--- config.mk ---
export PLATFORM = asap7
export DESIGN_NAME = controller_sample_logger_flat
export DESIGN_NICKNAME = d
export VERILOG_FILES = /design/src/rtl/controller_sample_logger_if.sv /design/src/rtl/controller_sample_logger.sv /design/src/flat_wrapper.sv
export SDC_FILE = /design/constraint.sdc
export NUM_CORES = 1
export LEC_CHECK = 0
export BUFFER_PORTS_ARGS = -buffer_cell BUFx2_ASAP7_75t_R
export CORE_AREA = 0.5 0.5 10.9 18.8
export CORNER = BC
export CTS_CLUSTER_SIZE = 40
export DETAILED_ROUTE_END_ITERATION = 10
export DIE_AREA = 0 0 11.4 19.3
export PLACE_DENSITY = 0.48
export SYNTH_ARGS = -nofsm -noshare
export SYNTH_HDL_FRONTEND = slang
export SYNTH_SLANG_ARGS = --single-unit
export TNS_END_PERCENT = 1
--- constraint.sdc ---
# times in ps, capacitances in fF
create_clock -name clk -period 250 [get_ports clk]
set_input_delay 12.5 -clock clk [delete_from_list [all_inputs] [get_ports clk]]
set_output_delay 12.5 -clock clk [all_outputs]
set_load 3 [all_outputs]
--- src/rtl/controller_sample_logger_if.sv ---
// rtl/controller_sample_logger_if.sv - sample stream interface for the capture engine
// Purpose: carries the 32-bit valid/ready sample stream into controller_sample_logger.
// Signals:
//   in_valid  source -> logger  sample valid
//   in_ready  logger -> source  sample accepted when in_valid & in_ready at a rising edge
//   in_data   source -> logger  32-bit sample
// Modports: master = sample source, slave = logger.
interface controller_sample_logger_if;
  logic        in_valid;
  logic        in_ready;
  logic [31:0] in_data;

  modport master (output in_valid, output in_data, input in_ready);
  modport slave  (input in_valid, input in_data, output in_ready);
endinterface

--- src/rtl/controller_sample_logger.sv ---
// rtl/controller_sample_logger.sv - streaming sample capture into a RAM ring buffer with block headers
// Purpose: accepts samples from in_if and writes them as a ring of 2**DEPTH_LOG2 words starting at
//   BASE_ADDR through the data RAM s2 port. After every BLOCK_WORDS samples (or on a partial flush when
//   enable drops) a header {seq[15:0], wr_index} is written to HEADER_ADDR.
// Ports:
//   clk, reset_n      clock (shared with RAM s2), synchronous active-low reset
//   enable            capture enable (level)
//   clear             synchronous pointer/sequence clear (pulse)
//   in_if             sample stream (slave side)
//   ram_address/ram_chipselect/ram_write/ram_byteenable/ram_writedata  RAM s2 write port, registered
//   wr_index          next ring slot to be written
//   block_done        one-cycle pulse coincident with each header write
module controller_sample_logger #(
  parameter int                    ADDR_WIDTH  = 12,
  parameter logic [ADDR_WIDTH-1:0] BASE_ADDR   = 12'h800,
  parameter int                    DEPTH_LOG2  = 10,
  parameter int                    BLOCK_WORDS = 64,
  parameter logic [ADDR_WIDTH-1:0] HEADER_ADDR = 12'h7FF
) (
  input  logic                   clk,
  input  logic                   reset_n,
  input  logic                   enable,
  input  logic                   clear,
  controller_sample_logger_if.slave in_if,
  output logic [ADDR_WIDTH-1:0]  ram_address,
  output logic                   ram_chipselect,
  output logic                   ram_write,
  output logic [3:0]             ram_byteenable,
  output logic [31:0]            ram_writedata,
  output logic [DEPTH_LOG2-1:0]  wr_index,
  output logic                   block_done
);

  localparam int CNT_W = $clog2(BLOCK_WORDS + 1);

  typedef enum logic [1:0] {IDLE, RUN, HDR} state_t;

  state_t           state, state_next;
  logic [CNT_W-1:0] blk_cnt, blk_cnt_next;
  logic [15:0]      seq;
  logic             ready;
  logic             accept;

  // Ready is dropped while clear is high so a sample is never handshaken on an edge that discards it.
  assign ready            = (state == RUN) && !clear;
  assign accept           = ready && in_if.in_valid;
  assign in_if.in_ready   = ready;
  assign ram_chipselect   = ram_write;
  assign ram_byteenable   = 4'hF;

  always_ff @(posedge clk) begin
    if (!reset_n) begin
      state   <= IDLE;
      blk_cnt <= '0;
    end else begin
      state   <= state_next;
      blk_cnt <= blk_cnt_next;
    end
  end

  always_comb begin
    state_next   = state;
    blk_cnt_next = blk_cnt;
    case (state)
      IDLE: begin
        if (enable) state_next = RUN;
      end
      RUN: begin
        if (accept) begin
          if (blk_cnt == CNT_W'(BLOCK_WORDS - 1)) begin
            state_next   = HDR;
            blk_cnt_next = '0;
          end else begin
            blk_cnt_next = blk_cnt + 1'b1;
          end
        end else if (!enable) begin
          // Partial flush: publish a header for the samples already written, then start a fresh block.
          state_next   = (blk_cnt != '0) ? HDR : IDLE;
          blk_cnt_next = '0;
        end
      end
      HDR: begin
        state_next = enable ? RUN : IDLE;
      end
      default: begin
        state_next   = IDLE;
        blk_cnt_next = '0;
      end
    endcase
    if (clear) begin
      state_next   = enable ? RUN : IDLE;
      blk_cnt_next = '0;
    end
  end

  // RAM write port and ring/sequence pointers. A data write and a header write can never collide:
  // ready is low in HDR, so the header always occupies its own cycle right after the last data write.
  always_ff @(posedge clk) begin
    if (!reset_n) begin
      ram_write     <= 1'b0;
      ram_address   <= '0;
      ram_writedata <= '0;
      block_done    <= 1'b0;
      wr_index      <= '0;
      seq           <= '0;
    end else begin
      ram_write  <= 1'b0;
      block_done <= 1'b0;
      if (clear) begin
        wr_index <= '0;
        seq      <= '0;
      end else if (accept) begin
        ram_write     <= 1'b1;
        ram_address   <= BASE_ADDR + ADDR_WIDTH'(wr_index);
        ram_writedata <= in_if.in_data;
        wr_index      <= wr_index + 1'b1;
      end else if (state == HDR) begin
        ram_write     <= 1'b1;
        block_done    <= 1'b1;
        ram_address   <= HEADER_ADDR;
        ram_writedata <= {seq, 16'(wr_index)};
        seq           <= seq + 1'b1;
      end
    end
  end

endmodule

--- src/flat_wrapper.sv ---
// flat-port wrapper written by rule: the top's interface ports become plain ports
module controller_sample_logger_flat 
#(
  parameter int                    ADDR_WIDTH  = 12,
  parameter logic [ADDR_WIDTH-1:0] BASE_ADDR   = 12'h800,
  parameter int                    DEPTH_LOG2  = 10,
  parameter int                    BLOCK_WORDS = 64,
  parameter logic [ADDR_WIDTH-1:0] HEADER_ADDR = 12'h7FF
)
  (clk, reset_n, enable, clear, ram_address, ram_chipselect, ram_write, ram_byteenable, ram_writedata, wr_index, block_done, in_if_in_valid, in_if_in_data, in_if_in_ready);
  controller_sample_logger_if in_if_i ();
  input  logic clk;
  input  logic reset_n;
  input  logic enable;
  input  logic clear;
  output logic [ADDR_WIDTH-1:0] ram_address;
  output logic ram_chipselect;
  output logic ram_write;
  output logic [3:0] ram_byteenable;
  output logic [31:0] ram_writedata;
  output logic [DEPTH_LOG2-1:0] wr_index;
  output logic block_done;
  input wire logic [$bits(in_if_i.in_valid)-1:0] in_if_in_valid;
  input wire logic [$bits(in_if_i.in_data)-1:0] in_if_in_data;
  output wire logic [$bits(in_if_i.in_ready)-1:0] in_if_in_ready;
  assign in_if_i.in_valid = in_if_in_valid;
  assign in_if_i.in_data = in_if_in_data;
  assign in_if_in_ready = in_if_i.in_ready;
  controller_sample_logger #(.ADDR_WIDTH(ADDR_WIDTH), .BASE_ADDR(BASE_ADDR), .DEPTH_LOG2(DEPTH_LOG2), .BLOCK_WORDS(BLOCK_WORDS), .HEADER_ADDR(HEADER_ADDR)) u_core (.clk(clk), .reset_n(reset_n), .enable(enable), .clear(clear), .in_if(in_if_i), .ram_address(ram_address), .ram_chipselect(ram_chipselect), .ram_write(ram_write), .ram_byteenable(ram_byteenable), .ram_writedata(ram_writedata), .wr_index(wr_index), .block_done(block_done));
endmodule
== After elaboration in Yosys (flattened, before gate mapping) ==
Cells that the tools add are included.

* Input bits: 37
* Register bits after elaboration: 81
* Logic and storage cells: 54

* Reduce and logical (&&, ||, !) cells: 13
* Eq/ne operators: 7
* Multiplexer cells: 18
* Bitwise gates (word level): 4
* $add $sub $neg: 4

{| class="wikitable"
|+ Operators with widths
! kind !! number
|-
| $mux 32 || 2
|-
| $mux 12 || 2
|-
| $mux 7 || 3
|-
| $add 16x1->16 const B || 1
|-
| $pmux 7 s2 || 1
|-
| $add 12x10->12 const A || 1
|-
| $mux 2 || 6
|-
| $add 10x1->10 const B || 1
|-
| $add 7x1->7 const B || 1
|-
| $eq 7x6->1 const B || 1
|-
| $reduce_bool 7->1 || 1
|-
| $pmux 2 s3 || 1
|-
| $reduce_and 2->1 || 3
|-
| $ne 4x3->1 const B || 1
|-
| $ne 4x4->1 const B || 1
|-
| $not 1->1 || 4
|-
| $reduce_or 2->1 || 2
|-
| $mux 1 || 3
|-
| $ne 3x2->1 const B || 1
|-
| $ne 3x3->1 const B || 1
|-
| $reduce_and 3->1 || 1
|-
| $reduce_or 3->1 || 1
|-
| $eq 2x1->1 const B || 1
|-
| $eq 2x2->1 const B || 1
|-
| other kinds (4) || 5
|}

== Longest topological paths before layout ==
* Word-level depth: 6
* Mapped depth: 8

== Worst setup path after synthesis ==
OpenSTA, ideal clock, no wires.

* Path kind: reg-to-reg
* From: register u_core.state[1]
* To: register u_core.wr_index[9]
* Setup time: 15.2 ps
* Data required time: 234.8 ps
* Clock period less this slack: 199.7 ps
* Cell stages (with the launch flop): 6
* Arrival: 184.5 ps
* Setup slack: 50.3 ps
* Path through: DFFHQNx1 INVx1 OR5x1 OR4x2 OAI21x1 AND3x2

* Cells in the longest elaborated chain, start to end: 3

{| class="wikitable"
|+ Ends and longest elaborated chain
! what !! RTL line !! text
|-
| start: declaration || controller_sample_logger.sv:38 || <nowiki>state_t state, state_next;</nowiki>
|-
| start signal: assignment || controller_sample_logger.sv:56 || <nowiki>state <= state_next;</nowiki>
|-
| $eq 2x1->1 || controller_sample_logger.sv:45 || <nowiki>assign ready = (state == RUN) && !clear;</nowiki>
|-
| $logic_and 1x1->1 || controller_sample_logger.sv:45 ||
|-
| $logic_and 1x1->1 || controller_sample_logger.sv:46 || <nowiki>assign accept = ready && in_if.in_valid;</nowiki>
|-
| end signal: assignment || controller_sample_logger.sv:116 || <nowiki>wr_index <= wr_index + 1'b1;</nowiki>
|-
| end: declaration || controller_sample_logger.sv:30 || <nowiki>output logic [DEPTH_LOG2-1:0] wr_index,</nowiki>
|}

No other way between the ends.
A chain may end at the register's enable or synchronous reset.

== Final worst setup path ==
* From: register u_core.state[1]
* To: register u_core.ram_writedata[26]

* Cells in the longest elaborated chain, start to end: 5

{| class="wikitable"
|+ Ends and longest elaborated chain
! what !! RTL line !! text
|-
| $eq 2x1->1 || controller_sample_logger.sv:45 ||
|-
| $logic_and 1x1->1 || controller_sample_logger.sv:45 ||
|-
| $logic_and 1x1->1 || controller_sample_logger.sv:46 ||
|-
| $reduce_bool 2->1 (no line) || n/a ||
|-
| $reduce_and 2->1 (no line) || n/a ||
|-
| end signal: assignment || controller_sample_logger.sv:115 || <nowiki>ram_writedata <= in_if.in_data;</nowiki>
|-
| end signal: assignment || controller_sample_logger.sv:121 || <nowiki>ram_writedata <= {seq, 16'(wr_index)};</nowiki>
|-
| end: declaration || controller_sample_logger.sv:29 || <nowiki>output logic [31:0] ram_writedata,</nowiki>
|}

Several ways; a longest one is shown, not always the timed one.

==> impl_metrics.json <==
{
  "cts_buffer_depth": 2,
  "grt_max_degree": 45,
  "drive_gt1_share_pct": 43.8,
  "num_vias": 4315,
  "die_area_um2": 220,
  "cts_sinks": 81,
  "seq_area_um2": 23.6,
  "io_buffers": 94,
  "area_growth_pct": 24.6,
  "tns_ps": 0,
  "cap_viol_max_count": 0,
  "criticalPathCategory": "flip-flop to flip-flop",
  "min_path_cells": 4,
  "yosysSeqAreaShare_pct": 42.7,
  "grt_overflow_total": 0,
  "crit_start": "u_core.state[1]",
  "place_hpwl_um": 914,
  "fmax_mhz": 4510,
  "p_per_area_nw_per_um2": 14000,
  "min_period_ps": 222,
  "p_seq_share_pct": 52.2,
  "hold_class": "input pin to flip-flop",
  "routed_wl_um": 1300,
  "fp.coreArea_um2": 187,
  "worstPathRequired_ps": 298,
  "cts-buffers-inserted": 9,
  "endpoint_kind": "flip-flop",
  "reg2reg_from": "u_core.state[1]",
  "grt_pass1_wl_um": 2020,
  "startpoint_type": "flip-flop",
  "layout_commonest_cell": "BUFx2",
  "worstHoldStart": "enable",
  "grt_pass1_vias": 4228,
  "synthCells": 454,
  "fin_crit_sh_pct": 88.7,
  "first_pass_iters": 4,
  "p_int_mw": 0.711,
  "syn_area_um2": 55.3,
  "setup_viol": 0,
  "ys_warn_count": 1,
  "r2r_slack_ps": 28,
  "final_core_util_pct": 37.0,
  "ys_ff_latch": 81,
  "antennaDiodeCount": 0,
  "leakage_nw": 44.3,
  "status": "finished, final reports clean",
  "io_pins": 99,
  "nets": 614,
  "relSlewSlack_pct": 63.2,
  "switching_share_pct": 26.5,
  "antenna_left": 0,
  "clock_power_share_pct": 36.3,
  "insertion_delay_ps": 50,
  "p_comb_share_pct": 11.5,
  "drt_iter0_drc": 105,
  "hold_violations": 0,
  "finalClockSkew_ps": 4.37,
  "final_cell_mix": "137 x BUFx2, 89 x INVx1, 81 x DFFHQNx1, 38 x OA21x2, 30 x NOR2x1",
  "drc": 0,
  "p_sw_mw": 0.256,
  "grt_util_all_layers_pct": 7.21,
  "n_fill_cell": 966,
  "worst_slew_pin_slew_ps": 118,
  "avgSynthCellArea_um2": 0.122,
  "cts_hold_buf": 42,
  "synthDistinctLibCells": 31,
  "reg2reg_depth": 6,
  "cts_tree": "done",
  "cts_setup_buffers": 0,
  "wl_per_cell_um": 1.82,
  "gp_congestion": 0.532,
  "die_w_um": 11.4,
  "die_h_um": 19.3,
  "vdd_ir_drop_max_uv": 3830,
  "drv_slew": 0,
  "arrival_ps": 270,
  "h-tree-depth": 3,
  "initial_core_util_pct": 29.7,
  "multi_input_area_um2": 24.8,
  "num_rows": 67,
  "cts_resized": 0,
  "postPlaceCellArea_um2": 64.0,
  "rsz0062_at_grt": "false",
  "crit_fanout": 26,
  "path_clk_slew_ps": 20,
  "via_per_inst": 6.03,
  "clock-root-buffer": "BUFx4",
  "postLayoutCellArea_um2": 69.0
}
==> Yosys cell counts, drive strengths merged <==
cell type	n	share of area (%)
NAND2	14	2.2
OR2	9	1.4
AND4	3	0.55
INV	91	7.2
OR3	27	4.3
OR5	6	1.3
AO21	8	1.3
AO33	1	0.26
AND2	19	3.1
BUF	35	5.2
DFFHQN	81	43
OA21	38	7.0
NOR2	30	4.7
AOI21	1	0.21
XNOR2	8	2.4
AND3	23	3.7
OAI21	8	1.7
AND5	2	0.42
OA211	16	3.4
AO32	27	5.7
TIEHI	1	0.079
OR4	6	1.2
==> power groups by stage <==
stage                     registers (mW)  logic, mW  clock network (mW)
after global placement             0.525     0.0984                   0
after CTS                          0.505      0.112               0.356
after detailed placement           0.525     0.0989                   0
final                              0.505      0.111               0.351
after global routing               0.505      0.117               0.368
after floorplan                    0.524     0.0738                   0
==> cell families (layout without fill, tap and decap cells) <==
group / after synthesis / in the layout / share of synthesized area [%]
flops: 81 / 81 / 42.7
other cells: 1 / 4 / 0.0791
simple gates: 139 / 139 / 22.9
buf+inv: 126 / 251 / 12.5
xor+xnor: 8 / 8 / 2.37
compound gates: 99 / 99 / 19.5
==> registers in the layout, summed over array words and instances, names as in the netlist <==
signal / flops
u_core.state: 2
u_core.block_done: 1
u_core.ram_writedata: 32
u_core.seq: 16
u_core.wr_index: 10
u_core.blk_cnt: 7
u_core.ram_address: 12
u_core.ram_chipselect: 1
==> area by class of cell <==
cell class                 instances  area share [%]
clock buffer                      11            2.07
clock inverter                     5           0.634
inverter                          91            5.81
multi-input combinational        246            35.9
sequential                        81            34.2
tap                              134            5.67
tie                                4           0.254
timing repair buffer             144            15.4
==> critical path, stage by stage, from the launching register on <==
cell and delay, ps:
DFFHQNx1 54, INVx1 28, AND3x1 25, OR2x2 58, NOR2x1 17, OA21x2 20
BUFx2 13
==> final timing paths <==
| check | to |
|---|---|
| worst max-delay path | u_core.ram_writedata[26] |
| worst min-delay path | u_core.state[0] |
| worst max register to register | u_core.ram_writedata[26] |
| worst min register to register | u_core.seq[14] |
==> routing by layer <==
metal | track usage [%] | wire [µm]
M6 | 0 | 0
M5 | 2.53 | 54
M2 | 14.1 | 466
M3 | 16.5 | 702
M4 | 1.55 | 76
M7 | 0 | 0
==> per-stage QoR <==
| step | worst slack (ps) | power [mW] | hold slack [ps] | cells |
|---|---|---|---|---|
| 2_1_floorplan | 50.3 | 0.598 | 30.8 | 457 |
| 3_3_place_gp | 39.5 | 0.623 | 43.0 | 658 |
| 3_5_place_dp | 37.4 | 0.624 | 43.2 | 658 |
| 4_1_cts | 29.0 | 0.973 | 0.323 | 716 |
| 5_1_grt | 19.7 | 0.989 | 0.542 | 716 |
| 6_report | 28.3 | 0.967 | 1.85 | 716 |
Power figures use the tool's default switching activity.
